`src/rtl/gshare_bht.sv`:
```
// gshare predictor: PC XOR speculative global history indexes a table of saturating counters.
// Prediction is combinational; updates land next cycle; mispredicts restore history from the checkpoint.
module gshare_bht #(
    parameter int INDEX_BITS = 8,
    parameter int CTR_BITS   = 2,
    parameter int GHR_LEN    = 8,
    parameter int PC_LSB     = 2
) (
    input  logic                  clk,
    input  logic                  rst_i,
    input  logic                  pred_valid_i,
    input  logic [31:0]           pred_pc_i,
    output logic                  pred_taken_o,
    output logic [INDEX_BITS-1:0] pred_idx_o,
    output logic [GHR_LEN-1:0]    pred_ghr_o,
    input  logic                  upd_valid_i,
    input  logic [INDEX_BITS-1:0] upd_idx_i,
    input  logic [GHR_LEN-1:0]    upd_ghr_i,
    input  logic                  upd_taken_i,
    input  logic                  upd_pred_i,
    output logic                  ready_o,
    output logic                  miss_predict_o,
    output logic [15:0]           miss_cnt_o
);
    localparam int DEPTH = 1 << INDEX_BITS;
    localparam logic [CTR_BITS-1:0] CTR_MAX  = '1;
    localparam logic [CTR_BITS-1:0] CTR_WEAK = {1'b0, {(CTR_BITS-1){1'b1}}};
    localparam logic [0:0] ST_INIT = 1'b0;
    localparam logic [0:0] ST_RUN  = 1'b1;

    logic [0:0]            state;
    logic [INDEX_BITS-1:0] ptr;
    logic [GHR_LEN-1:0]    ghr;
    logic [CTR_BITS-1:0]   ctr [DEPTH];
    logic [15:0]           miss_cnt;
    logic [CTR_BITS-1:0]   ctr_cur;
    logic [CTR_BITS-1:0]   ctr_next;
    logic [GHR_LEN-1:0]    ghr_spec;
    logic [GHR_LEN-1:0]    ghr_fix;
    logic                  run;
    logic                  miss;
    logic                  unused_bits;

    assign run  = (state == ST_RUN);
    assign miss = run & upd_valid_i & (upd_taken_i != upd_pred_i);

    assign pred_idx_o   = pred_pc_i[PC_LSB +: INDEX_BITS] ^ INDEX_BITS'(ghr);
    assign pred_taken_o = run & ctr[pred_idx_o][CTR_BITS-1];
    assign pred_ghr_o   = ghr;
    assign ready_o      = run;
    assign miss_cnt_o   = miss_cnt;
    assign unused_bits  = ^{pred_pc_i, upd_ghr_i};

    generate
        if (GHR_LEN == 1) begin : g_ghr1
            assign ghr_spec = pred_taken_o;
            assign ghr_fix  = upd_taken_i;
        end else begin : g_ghrn
            assign ghr_spec = {ghr[GHR_LEN-2:0], pred_taken_o};
            assign ghr_fix  = {upd_ghr_i[GHR_LEN-2:0], upd_taken_i};
        end
    endgenerate

    always_comb begin
        ctr_cur  = ctr[upd_idx_i];
        ctr_next = ctr_cur;
        if (upd_taken_i) begin
            if (ctr_cur != CTR_MAX) ctr_next = ctr_cur + 1'b1;
        end else if (ctr_cur != '0) begin
            ctr_next = ctr_cur - 1'b1;
        end
    end

    // Single write port: the init sweep owns it until the table is ready.
    always_ff @(posedge clk) begin
        if (!rst_i) begin
            if (!run) begin
                ctr[ptr] <= CTR_WEAK;
            end else if (upd_valid_i) begin
                ctr[upd_idx_i] <= ctr_next;
            end
        end
    end

    always_ff @(posedge clk) begin
        if (rst_i) begin
            state          <= ST_INIT;
            ptr            <= '0;
            ghr            <= '0;
            miss_predict_o <= 1'b0;
            miss_cnt       <= '0;
        end else if (!run) begin
            ptr            <= ptr + 1'b1;
            miss_predict_o <= 1'b0;
            if (ptr == '1) state <= ST_RUN;
        end else begin
            miss_predict_o <= miss;
            // A resolved mispredict wins over a same-cycle speculative shift.
            if (miss) begin
                ghr <= ghr_fix;
                if (miss_cnt != 16'hFFFF) miss_cnt <= miss_cnt + 16'd1;
            end else if (pred_valid_i) begin
                ghr <= ghr_spec;
            end
        end
    end
endmodule

```
`config.mk`:
```
export PLATFORM = asap7
export DESIGN_NAME = gshare_bht
export DESIGN_NICKNAME = d
export VERILOG_FILES = /design/src/rtl/gshare_bht.sv
export SDC_FILE = /design/constraint.sdc
export NUM_CORES = 1
export LEC_CHECK = 0
export ABC_AREA = 1
export BUFFER_PORTS_ARGS = -buffer_cell BUFx2_ASAP7_75t_R
export CORE_UTILIZATION = 40
export CORNER = BC
export CTS_CLUSTER_DIAMETER = 30
export DETAILED_ROUTE_END_ITERATION = 7
export MAX_ROUTING_LAYER = M5
export PLACE_DENSITY = 0.66
export SYNTH_ARGS = -nofsm -noshare
export SYNTH_HDL_FRONTEND = slang
export SYNTH_SLANG_ARGS = --single-unit
```
`constraint.sdc`:
```
# times in ps, capacitances in fF
create_clock -name clk -period 350 [get_ports clk]
set_clock_uncertainty 15 [all_clocks]
set_input_delay 35 -clock clk [delete_from_list [all_inputs] [get_ports clk]]
set_output_delay 35 -clock clk [all_outputs]
set_load 2 [all_outputs]
```
# Yosys cells after proc, flatten, opt, wreduce, memory -nomap -nowiden
# Memory sizes are Yosys's and may differ from the RTL's.
# Cells that the tools add are included.
# Widths: inputs -> output; s select.
totals:
  regBits: 34
  ramBits: 512
  wordCells: 42
  input_bits: 54
  out_inout_bits: 35
  n_memories: 1
classes:
  eq_ne: 4
  n_reduce_logical: 6
  n_addsub: 4
  muxes: 17
  bitwise: 5
memory_table:
  columns: ["memory", "depth", "word_bits", "rd", "rd_clocked_by_memory_dff", "write_ports", "line", "rtl"]
  rows:
  - ["ctr", 256, 2, 2, 0, 1, "34", "logic [CTR_BITS-1:0] ctr [DEPTH];"]
op_table:
  columns: ["operator", "count"]
  rows:
  - ["$mux 8", 3]
  - ["$add 16x1->16 const B", 1]
  - ["$ne 16x16->1 const B", 1]
  - ["$mux 1", 10]
  - ["$add 8x1->8 const B", 1]
  - ["$eq 8x8->1 const B", 1]
  - ["$mux 2", 4]
  - ["$xor 8x8->8", 1]
  - ["$reduce_bool 2->1", 2]
  - ["$reduce_or 2->1", 2]
  - ["$and 1x1->1", 3]
  - ["$reduce_and 3->1", 1]
  - ["$add 2x1->2 const B", 1]
  - ["$ne 2x2->1 const B", 1]
  - ["$reduce_and 2->1", 1]
  - ["$sub 2x1->2 const B", 1]
  - ["$ne 1x1->1", 1]
  - ["$not 1->1", 1]

# Depth between registers and ports, before layout
# Gate-level depths: netlist (run 1).
depth:
  word_depth: 6
  ltp_mapped: 19
  depth_no_buf: 15

# Worst setup path before layout (run 1)
# No wires, ideal clock.
synth_path:
  path_type: "register to register"
  from: "reg state, in the netlist ready_o"
  to: "mem ctr[193][0]"
  stages_incl_launch_ff: 14
  period_less_slack_ps: 299.2
  required_time_ps: 319.7
  n_path_buf: 3
  setup_time_ps: 15.3
  setup_slack_ps: 50.8
  arrival_time_ps: 268.8
  cell_sequence: "DFFHQNx1 -> INVx1 -> AND3x1 -> BUFx2 -> INVx2 -> OA21x2 -> INVx1 -> AND3x1 -> BUFx2 -> BUFx2 -> AND3x1 -> INVx1 -> AND2x2 -> AOI21x1"
synth_between:
  elab_chain_cells: 5
  word_cells_on_any_way: 10
  cone_classes: "mux: 9; reduce/logical: 1"
synth_rtl:
  columns: ["item", "line", "rtl"]
  rows:
  - ["start, declared", "31", "logic [0:0] state;"]
  - ["start signal, assigned", "87", "state <= ST_INIT;"]
  - ["start signal, assigned", "95", "if (ptr == '1) state <= ST_RUN;"]
  - ["$mux 1", "77", "if (!run) begin"]
  - ["$mux 1", "76", "if (!rst_i) begin"]
  - ["$mux 1 (implied by the code)", "80", "ctr[upd_idx_i] <= ctr_next;"]
  - ["$reduce_or 2->1 (no source line)", null, null]
  - ["$mux 2 (no source line) (tied with other cells)", null, null]
  - ["end, declared", "34", null]
# Parallel ways exist; a longest one is shown, timed or not.

# Final worst setup path (run 1)
layout_path:
  from: "reg ghr[0], in the netlist pred_ghr_o[0]"
  to: "out pred_taken_o"
layout_between:
  elab_chain_cells: 3
layout_rtl:
  columns: ["item", "line", "rtl"]
  rows:
  - ["start, declared", "33", "logic [GHR_LEN-1:0] ghr;"]
  - ["start signal, assigned", "100", "ghr <= ghr_fix;"]
  - ["start signal, assigned", "103", "ghr <= ghr_spec;"]
  - ["$xor 8x8->8", "47", "assign pred_idx_o = pred_pc_i[PC_LSB +: INDEX_BITS] ^ INDEX_BITS'(ghr);"]
  - ["$mem_v2 256x2", null, null]
  - ["$and 1x1->1", "48", "assign pred_taken_o = run & ctr[pred_idx_o][CTR_BITS-1];"]
  - ["end, declared", "13", "output logic pred_taken_o,"]
# No other way between the ends.

==> reports/results.tsv, run 1 <==
stage	metric	value	unit
outcome	status	complete, but fails checks	
outcome	violations	negative setup slack	
drt	vias	35905	
synth	yosysWarnings	1	
synth	synth.net_count	4287	
pwr	power_density	9310	mW/mm^2
layout	multi_input_area	286	um^2
clock_network	cts_buffers	30	
worst_setup_path	crit_type	reg2out	
floorplan	die_area	0.00138	mm^2
sta	finalHoldViolations	0	
global_route	grt_max_degree	42	
drt	ant_nets	0	
synth	syn_area	495	um^2
floorplan	rows	129	
layout	fill_cells	6027	
sta	drv_slew	0	
sta	relSlewSlack	0.619	
drt	first_iter_violations	504	
worst_hold_path	min_from	rst_i	
worst_setup_path	worstSetupStartpoint	pred_ghr_o[0]$_SDFFE_PP0P_	
sta	period_minus_slack	409	ps
floorplan	initial_core_util	0.405	
sta	period_share	1.17	
worst_setup_path	cp-start-kind	flop	
pwr	finalPower	4980	uW
placement	gp_congestion	0.627	
layout	drive_above_1_share	0.186	
floorplan	core_area	0.00122	mm^2
pwr	p_leak	0.330	uW
global_route	first_global_vias	31458	
layout	mostFrequentLayoutCells	NOR2x1, AOI21x1, INVx1, DFFHQNx1, OAI21x1	
layout	final_common_cell	NOR2x1	
placement	dp_hpwl	8330	um
worst_setup_path	cp_max_fo	7	
synth	ys_ff_latch	546	
clock_network	tritoncts	done	
layout	syn2layout_area_growth	8.18	%
global_route	track_usage	0.134	
synth	yosysSeqAreaShare	0.322	
drt	wire_per_inst	2.57	um
drt	drc	0	
layout	ff_latch_area	159	um^2
clock_network	path_clk_slew	14	ps
worst_setup_path	cp-end-kind	output port	
clock_network	clock_path_buffers	3	
clock_network	clock-sinks	546	
floorplan	die_y	37.2	um
drt	drt-total-wl	12100	um
placement	dp_cells	4576	
clock_network	clock_latency	84	ps
sta	setup_viol	1	
sta	worst_pin_slew	122	ps
floorplan	ios	89	
global_route	grt_first_pass_wirelength	18100	um
placement	port-buffer-count	63	
synth	async_flop_share	0	
pwr	ir_drop	5.96	mV
global_route	overflow	0	
synth	ys.flop_type	DFFHQNx1	
worst_setup_path	crit_arrival	359	ps
sta	fmax	2440	MHz
sta	worst_slack	-59.1	ps
clock_network	htreeDepth	1	
sta	totalNegativeSetupSlack	-59.1	ps
worst_hold_path	hold_class	in2reg	
drt	post_drt_via_cell_ratio	7.61	
layout	nets	4425	
worst_setup_path	reg2reg_from	pred_ghr_o[0]$_SDFFE_PP0P_	
synth	syn_inst	4233	
run	max_cap_viol_count	0	
synth	synth_cell_type_count	28	
synth	avgSynthCellArea	0.117	um^2
sta	rsz0062_at_grt	yes	
placement	place_ws	-13.9	ps
layout	antenna_cells	0	
worst_setup_path	required	300	ps
clock_network	root_buffer	BUFx8	
drt	first_pass_iters	4	
floorplan	fp.dieW	37.2	um
layout	layout.cells.non_filler	4718	
==> critical path, cell delays in order (launching register included) <==
cell      delay (ps)
DFFHQNx1          41
XOR2x2            34
BUFx12f           16
BUFx6f            19
BUFx12f           14
NOR2x2             7
AOI211x1          12
NOR2x1            14
OAI21x1           12
AOI21x1           11
OAI21x1           20
AOI21x1           16
OAI21x1           14
AOI21x1           14
BUFx3             17
==> stage by stage <==
stage	hold WS, ps	util	area (um^2)
6_report	7.73	0.438	535
5_1_grt	5.09	0.438	535
4_1_cts	0.450	0.436	534
3_5_place_dp	21.4	0.419	512
3_3_place_gp	21.2	0.419	512
2_1_floorplan	20.1	-	495
==> flip-flops by register name (all words and copies together), names as in the netlist <==
| register | cells |
|---|---|
| ready_o | 1 |
| ptr | 8 |
| miss_cnt_o | 16 |
| miss_predict_o | 1 |
| pred_ghr_o | 8 |
| ctr | 512 |
==> cells in the mapped netlist, types with 34 or more instances <==
cell type,instances,area [um^2]
OAI21x1,330,38.5
BUFx6f,34,4.96
BUFx3,40,3.50
AND2x2,178,15.6
AOI21x1,714,83.3
DFFHQNx1,546,159
BUFx2,176,12.8
NAND2x1,167,14.6
INVx1,569,24.9
OA21x2,175,17.9
NOR2x1,762,66.7
AO21x1,214,18.7
AND3x1,232,20.3
==> path summary, 6_finish.rpt <==
kind	end	slack, ps	cells after the start
hold reg to reg	miss_cnt_o[14]$_SDFFE_PP0P_	22	1
hold / removal	miss_cnt_o[14]$_SDFFE_PP0P_	8	7
setup / recovery	pred_taken_o	-59	14
setup reg to reg	pred_ghr_o[0]$_SDFFE_PP0P_	16	18
==> cell type report <==
cell class,instances,area share
flip-flops and latches,546,0.298
clock inverters,10,0.00234
inverters,571,0.0469
multi-input cells,2834,0.534
repair buffers,388,0.0791
well taps,323,0.0176
clock buffers,46,0.0221
==> layer usage <==
metal	routed length (um)	up-vias	GRT usage
M1	-	13909	-
M2	4760	20024	0.256
M3	6020	1872	0.217
M4	1220	100	0.0162
M5	129	0	0.00961
M6	0	0	-
M7	0	-	-
==> kinds of logic (layout without fill, tap and decap cells) <==
group	after synthesis	count (layout)	synth area share
compound gates	1478	1478	0.335
simple gates	1346	1346	0.238
buf+inv	853	1015	0.101
flops	546	546	0.322
xor+xnor	10	10	0.00324
==> report_power, final <==
group | internal, uW | switching, uW
Clock | 970 | 906
Sequential | 2390 | 14.2
Combinational | 278 | 428
Total | 3630 | 1350
==> timing repair <==
action | CTS | global route
endpoints found under the setup margin | 1 | 1
resized for setup | 39 | 12
cloned | 7 | 1
endpoints found under the hold margin | 38 | 0
setup buffers | 12 | 9
pin swaps | 11 | 26
hold buffers | 58 | 0
Power figures use the tool's default switching activity.
==> run 2: changes to the inputs <==
--- a/config.mk
+++ b/config.mk
@@ -7,6 +7,7 @@
 export LEC_CHECK = 0
 export ABC_AREA = 1
 export BUFFER_PORTS_ARGS = -buffer_cell BUFx2_ASAP7_75t_R
+export CORE_MARGIN = 2
 export CORE_UTILIZATION = 40
 export CORNER = BC
 export CTS_CLUSTER_DIAMETER = 30
==> run 2 against run 1 <==
Compared with the run above: the run still ends with negative setup slack unresolved; combinational power decreased by 2%; design area shrank 0.40%; fmax shrank 1.2%; power is 1.1% higher; global-route usage down 1.3 points; first-iteration DRC count is 11% higher; setup slack worse by 5.0 ps; utilization fell by 0.18 points; clock power is 4% higher; largest cell class unchanged.
==> reports/results.tsv, run 2 (synthesized netlist as in run 1, its figures left out) <==
stage	metric	value	unit	change
worst_setup_path	max_stage_delay	42	ps	about the same
layout	nets	4418		-0.16%
layout	multi_input_area	286	um^2	about the same
worst_setup_path	required	300	ps	about the same
clock_network	clock_path_buffers	3		unchanged
sta	rsz0062_at_grt	yes		
pwr	p_leak	0.327	uW	-0.85%
sta	whs	11.0	ps	+3.26 ps
drt	first_iter_violations	557		+11%
worst_setup_path	cp-end-kind	output port		
drt	post_drt_via_cell_ratio	7.57		-0.48%
placement	dp_hpwl	8490	um	+1.9%
global_route	first_global_vias	31474		+0.051%
sta	drv_slew	0		unchanged
placement	dp_cells	4580		+0.087%
drt	drc	0		unchanged
outcome	violations	negative setup slack		
clock_network	clock_latency	85	ps	about the same
floorplan	initial_core_util	0.405		unchanged
global_route	grt_first_pass_wirelength	18200	um	+0.46%
layout	layout.cells.non_filler	4711		-0.15%
floorplan	core_area	0.00122	mm^2	unchanged
sta	worst_pin_slew	123	ps	+1.39 ps
pwr	ir_drop	6.15	mV	+3.2%
worst_setup_path	critPathBufInv	4		unchanged
sta	worst_slack	-64.1	ps	-4.98 ps
worst_hold_path	hold_class	in2reg		
global_route	track_usage	0.122		-0.0125
drt	first_pass_iters	5		+1
floorplan	die_y	39.2	um	+5.4%
drt	wl_m4	1090	um	-11%
worst_setup_path	cp_max_fo	16		+9
drt	wl_m2	4680	um	-1.6%
sta	period_minus_slack	414	ps	+4.98 ps
worst_setup_path	crit_type	reg2out		
drt	wire_per_inst	2.58	um	+0.50%
floorplan	fp.dieW	39.2	um	+5.4%
placement	port-buffer-count	63		unchanged
clock_network	htreeDepth	1		unchanged
floorplan	ios	89		unchanged
drt	drt-total-wl	12200	um	+0.35%
layout	syn2layout_area_growth	7.75	%	
layout	antenna_cells	0		unchanged
global_route	grt_max_degree	31		-26%
clock_network	clock-sinks	546		unchanged
sta	relSlewSlack	0.615		-0.00434
floorplan	rows	129		unchanged
pwr	finalPower	5040	uW	+1.1%
worst_setup_path	cp-start-kind	flop		
layout	ff_latch_area	159	um^2	unchanged
clock_network	tritoncts	done		
sta	setup_viol	1		unchanged
clock_network	root_buffer	BUFx8		
worst_setup_path	cp_top_family	compound AO/OA/AOI/OAI gates		
floorplan	die_area	0.00153	mm^2	+11%
drt	wl_m3	6180	um	+2.7%
global_route	overflow	0		unchanged
drt	ant_nets	0		unchanged
worst_setup_path	crit_slowest_cell	DFFHQNx1		
worst_setup_path	crit_arrival	364	ps	+5 ps
pwr	power_density	9460	mW/mm^2	+1.5%
clock_network	path_clk_slew	16	ps	+2 ps
drt	vias	35680		-0.63%
clock_network	cts_buffers	30		unchanged
sta	finalHoldViolations	0		unchanged
layout	final_common_cell	NOR2x1		
layout	mostFrequentLayoutCells	NOR2x1, AOI21x1, INVx1, DFFHQNx1, OAI21x1		
sta	fmax	2420	MHz	-1.2%
outcome	status	complete, but fails checks		
layout	drive_above_1_share	0.185		-0.00130
layout	final_util	0.436		-0.00177
run	max_cap_viol_count	0		unchanged
layout	regMostFlops	ctr		
layout	largest_register_ffs	512		unchanged
sta	period_share	1.18		+0.0142
placement	gp_congestion	0.636		+1.5%
layout	fill_cells	6179		+2.5%
sta	totalNegativeSetupSlack	-64.1	ps	-4.98 ps
worst_setup_path	crit_chain	XOR2x2 -> BUFx6f -> BUFx6f -> BUFx6f -> AOI211x1 -> NOR2x1 -> OAI21x1 -> AOI21x1 -> OAI21x1 -> AOI21x1 -> OAI21x1 -> AOI21x1 -> BUFx3		
-- run 2: metal layers --
layer | track usage | share of wire
M3 | 0.201 | 0.51
M5 | 0.0114 | 0.018
M4 | 0.0146 | 0.089
M6 | - | 0
M2 | 0.224 | 0.38
M7 | - | 0
-- run 2: worst paths after layout --
path | start | to | slack (ps) | cells after the start
max | pred_ghr_o[0]$_SDFFE_PP0P_ | pred_taken_o | -64 | 13
min | upd_idx_i[7] | ctr[39][0]$_DFFE_PP_ | 11 | 7
max reg2reg | pred_ghr_o[0]$_SDFFE_PP0P_ | pred_ghr_o[0]$_SDFFE_PP0P_ | 17 | 16
min reg2reg | miss_cnt_o[14]$_SDFFE_PP0P_ | miss_cnt_o[14]$_SDFFE_PP0P_ | 22 | 1
-- run 2: power by group --
group	internal, uW	leakage [uW]	switching [uW]	total, uW
Clock	1050	0.0133	896	1950
Combinational	268	0.224	425	693
Sequential	2390	0.0896	14.6	2400
-- run 2: per-stage QoR --
| stage | setup slack, ps | area (um^2) |
|---|---|---|
| 2_1_floorplan | 50.8 | 495 |
| 5_1_grt | -71.3 | 533 |
| 3_3_place_gp | -5.87 | 512 |
| 6_report | -64.1 | 533 |
| 3_5_place_dp | -9.99 | 512 |
| 4_1_cts | -60.7 | 531 |
-- run 2: worst reg2reg max path, delay by kind of cell, from the launching register on --
kind	cells	stage delay, ps
compound gates	8	134
buf+inv	5	84
flops	1	42
xor+xnor	1	32
simple gates	2	21
-- run 2: layout make-up --
| type | count | area share |
|---|---|---|
| Timing Repair Buffer | 381 | 0.0743 |
| Tap cell | 323 | 0.0177 |
| Clock buffer | 48 | 0.0240 |
| Inverter | 571 | 0.0471 |
| Sequential cell | 546 | 0.299 |
| Multi-Input combinational cell | 2834 | 0.537 |
| Clock inverter | 8 | 0.00145 |
-- run 2: what timing repair did --
action                                 CTS  global route
setup buffers                            4             8
setup endpoints to repair                1             1
hold buffers                            60             0
resized for setup                       17            19
endpoints found under the hold margin   38             0
pin swaps                                5            24
gates cloned                             2             2
==> run 3: changes to the inputs <==
--- a/config.mk
+++ b/config.mk
@@ -14,6 +14,7 @@
 export DETAILED_ROUTE_END_ITERATION = 7
 export MAX_ROUTING_LAYER = M5
 export PLACE_DENSITY = 0.66
+export SKIP_CTS_REPAIR_TIMING = 1
 export SYNTH_ARGS = -nofsm -noshare
 export SYNTH_HDL_FRONTEND = slang
 export SYNTH_SLANG_ARGS = --single-unit
==> run 3 against run 2 <==
Compared with the run above: the flow still finishes with violations (negative setup slack); combinational power decreased by 0.9%; utilization decreased by 0.16 points; die area unchanged; sequential cell count unchanged; non-clock buffer count decreased by 20; power about the same; clock power about the same; setup slack got worse by 1.5 ps; hold slack got worse by 7.1 ps; critical path depth increased by 1; count of clock-buffer cells in the layout unchanged; first-iteration DRC count decreased by 2.2%; largest power group unchanged.
==> reports/results.tsv, run 3 (synthesized netlist as in run 1, its figures left out) <==
stage	metric	value	unit	change
layout	mostFrequentLayoutCells	NOR2x1, AOI21x1, INVx1, DFFHQNx1, OAI21x1		
sta	rsz0062_at_grt	yes		
sta	setup_viol	1		unchanged
worst_setup_path	cp_max_fo	21		+5
clock_network	path_clk_slew	16	ps	about the same
drt	wire_per_inst	2.58	um	about the same
layout	syn2layout_area_growth	7.35	%	
drt	ant_nets	0		unchanged
layout	largest_register_ffs	512		unchanged
placement	dp_cells	4580		unchanged
worst_setup_path	cp-start-kind	flop		
worst_setup_path	cp-end-kind	output port		
sta	finalHoldViolations	0		unchanged
drt	first_pass_iters	5		unchanged
layout	final_common_cell	NOR2x1		
drt	drt-total-wl	12100	um	-0.41%
layout	drive_above_1_share	0.182		-0.00350
sta	fmax	2410	MHz	-0.36%
clock_network	cts_buffers	30		unchanged
global_route	track_usage	0.121		-0.00129
sta	worst_pin_slew	121	ps	-1.88 ps
global_route	overflow	0		unchanged
floorplan	die_area	0.00153	mm^2	unchanged
placement	gp_congestion	0.636		unchanged
floorplan	core_area	0.00122	mm^2	unchanged
drt	drc	0		unchanged
drt	post_drt_via_cell_ratio	7.58		+0.14%
run	max_cap_viol_count	0		unchanged
clock_network	clock_latency	84	ps	about the same
global_route	busiest_layer	M2		
placement	place_ws	-9.99	ps	unchanged
worst_hold_path	hold_class	in2reg		
worst_setup_path	crit_arrival	366	ps	about the same
layout	layout.cells.non_filler	4691		-0.42%
clock_network	tritoncts	done		
global_route	grt_max_degree	33		+6.5%
layout	regMostFlops	ctr		
outcome	violations	negative setup slack		
floorplan	initial_core_util	0.405		unchanged
worst_setup_path	crit_type	reg2out		
worst_setup_path	required	300	ps	about the same
floorplan	rows	129		unchanged
layout	fill_cells	6189		+0.16%
global_route	use_m2	0.222		-0.00171
clock_network	clock_path_buffers	3		unchanged
drt	vias	35577		-0.29%
clock_network	root_buffer	BUFx8		
sta	drv_slew	0		unchanged
layout	antenna_cells	0		unchanged
floorplan	fp.dieW	39.2	um	unchanged
clock_network	clock-sinks	546		unchanged
clock_network	htreeDepth	1		unchanged
global_route	grt_first_pass_wirelength	18000	um	-1.0%
pwr	finalPower	5040	uW	about the same
placement	dp_hpwl	8490	um	unchanged
pwr	ir_drop	6.13	mV	-0.25%
sta	relSlewSlack	0.621		+0.00588
pwr	power_density	9480	mW/mm^2	+0.31%
layout	nets	4398		-0.45%
global_route	gr-usage-m4	0.0143		-0.000274
global_route	m3_usage	0.198		-0.00261
layout	final_util	0.434		-0.00162
sta	period_share	1.19		+0.00422
pwr	p_leak	0.325	uW	-0.55%
sta	worst_slack	-65.5	ps	-1.48 ps
drt	first_iter_violations	545		-2.2%
global_route	first_global_vias	31109		-1.2%
floorplan	ios	89		unchanged
worst_setup_path	ff2ff_path_depth	17		+1
sta	period_minus_slack	416	ps	+1.48 ps
floorplan	die_y	39.2	um	unchanged
placement	port-buffer-count	63		unchanged
outcome	status	complete, but fails checks		
worst_hold_path	hold_depth	5		-2
[run 3: cell types whose count changed in the layout (fill, tap and decap cells not counted), sizes merged]
cell  delta
BUF     -20
[run 3: per-layer routing]
layer / routed length (um) / up-vias / share of wire
M7: 0 / - / 0
M3: 6170 / 1727 / 0.51
M4: 1080 / 133 / 0.089
M1: - / 13855 / -
M2: 4660 / 19862 / 0.38
M5: 209 / 0 / 0.017
M6: 0 / 0 / 0
[run 3: area by class of cell]
cell class                 instances  area, um^2  area share
sequential                       546         159       0.300
inverter                         571        25.1      0.0473
clock inverter                     8       0.773     0.00146
tap                              323        9.42      0.0177
timing repair buffer             361        37.7      0.0711
multi-input combinational       2834         286       0.538
clock buffer                      48        12.8      0.0241
[run 3: worst paths after layout]
path / slack [ps] / start / end
max: -66 / pred_ghr_o[0]$_SDFFE_PP0P_ / pred_taken_o
min: 4 / upd_valid_i / miss_predict_o$_SDFF_PP0_
max reg2reg: 18 / pred_ghr_o[0]$_SDFFE_PP0P_ / pred_ghr_o[0]$_SDFFE_PP0P_
min reg2reg: 22 / miss_cnt_o[14]$_SDFFE_PP0P_ / miss_cnt_o[14]$_SDFFE_PP0P_
[run 3: worst max-delay path, cell delays in order, from the launching register on]
cell and delay, ps:
DFFHQNx1 48, XOR2x2 25, BUFx6f 16, BUFx6f 20, BUFx10 19, AND2x4 21, OAI21x1 9, NOR2x1 13
OAI21x1 13, AOI21x1 12, OAI21x1 13, AOI21x1 13, OAI21x1 13, AOI21x1 13, BUFx3 17
[run 3: stage by stage]
step           instance area, um^2  TNS, ps  hold WS, ps
2_1_floorplan                  495        0         20.1
3_3_place_gp                   512     -577         21.0
3_5_place_dp                   512    -1073         21.1
4_1_cts                        525    -77.6        -61.4
5_1_grt                        531    -78.5        0.381
6_report                       531    -65.5         3.91
[run 3: report_power, final]
| group | total (uW) | switching [uW] | internal [uW] |
|---|---|---|---|
| registers | 2400 | 14.7 | 2390 |
| clock network | 1950 | 898 | 1050 |
| logic | 687 | 423 | 264 |
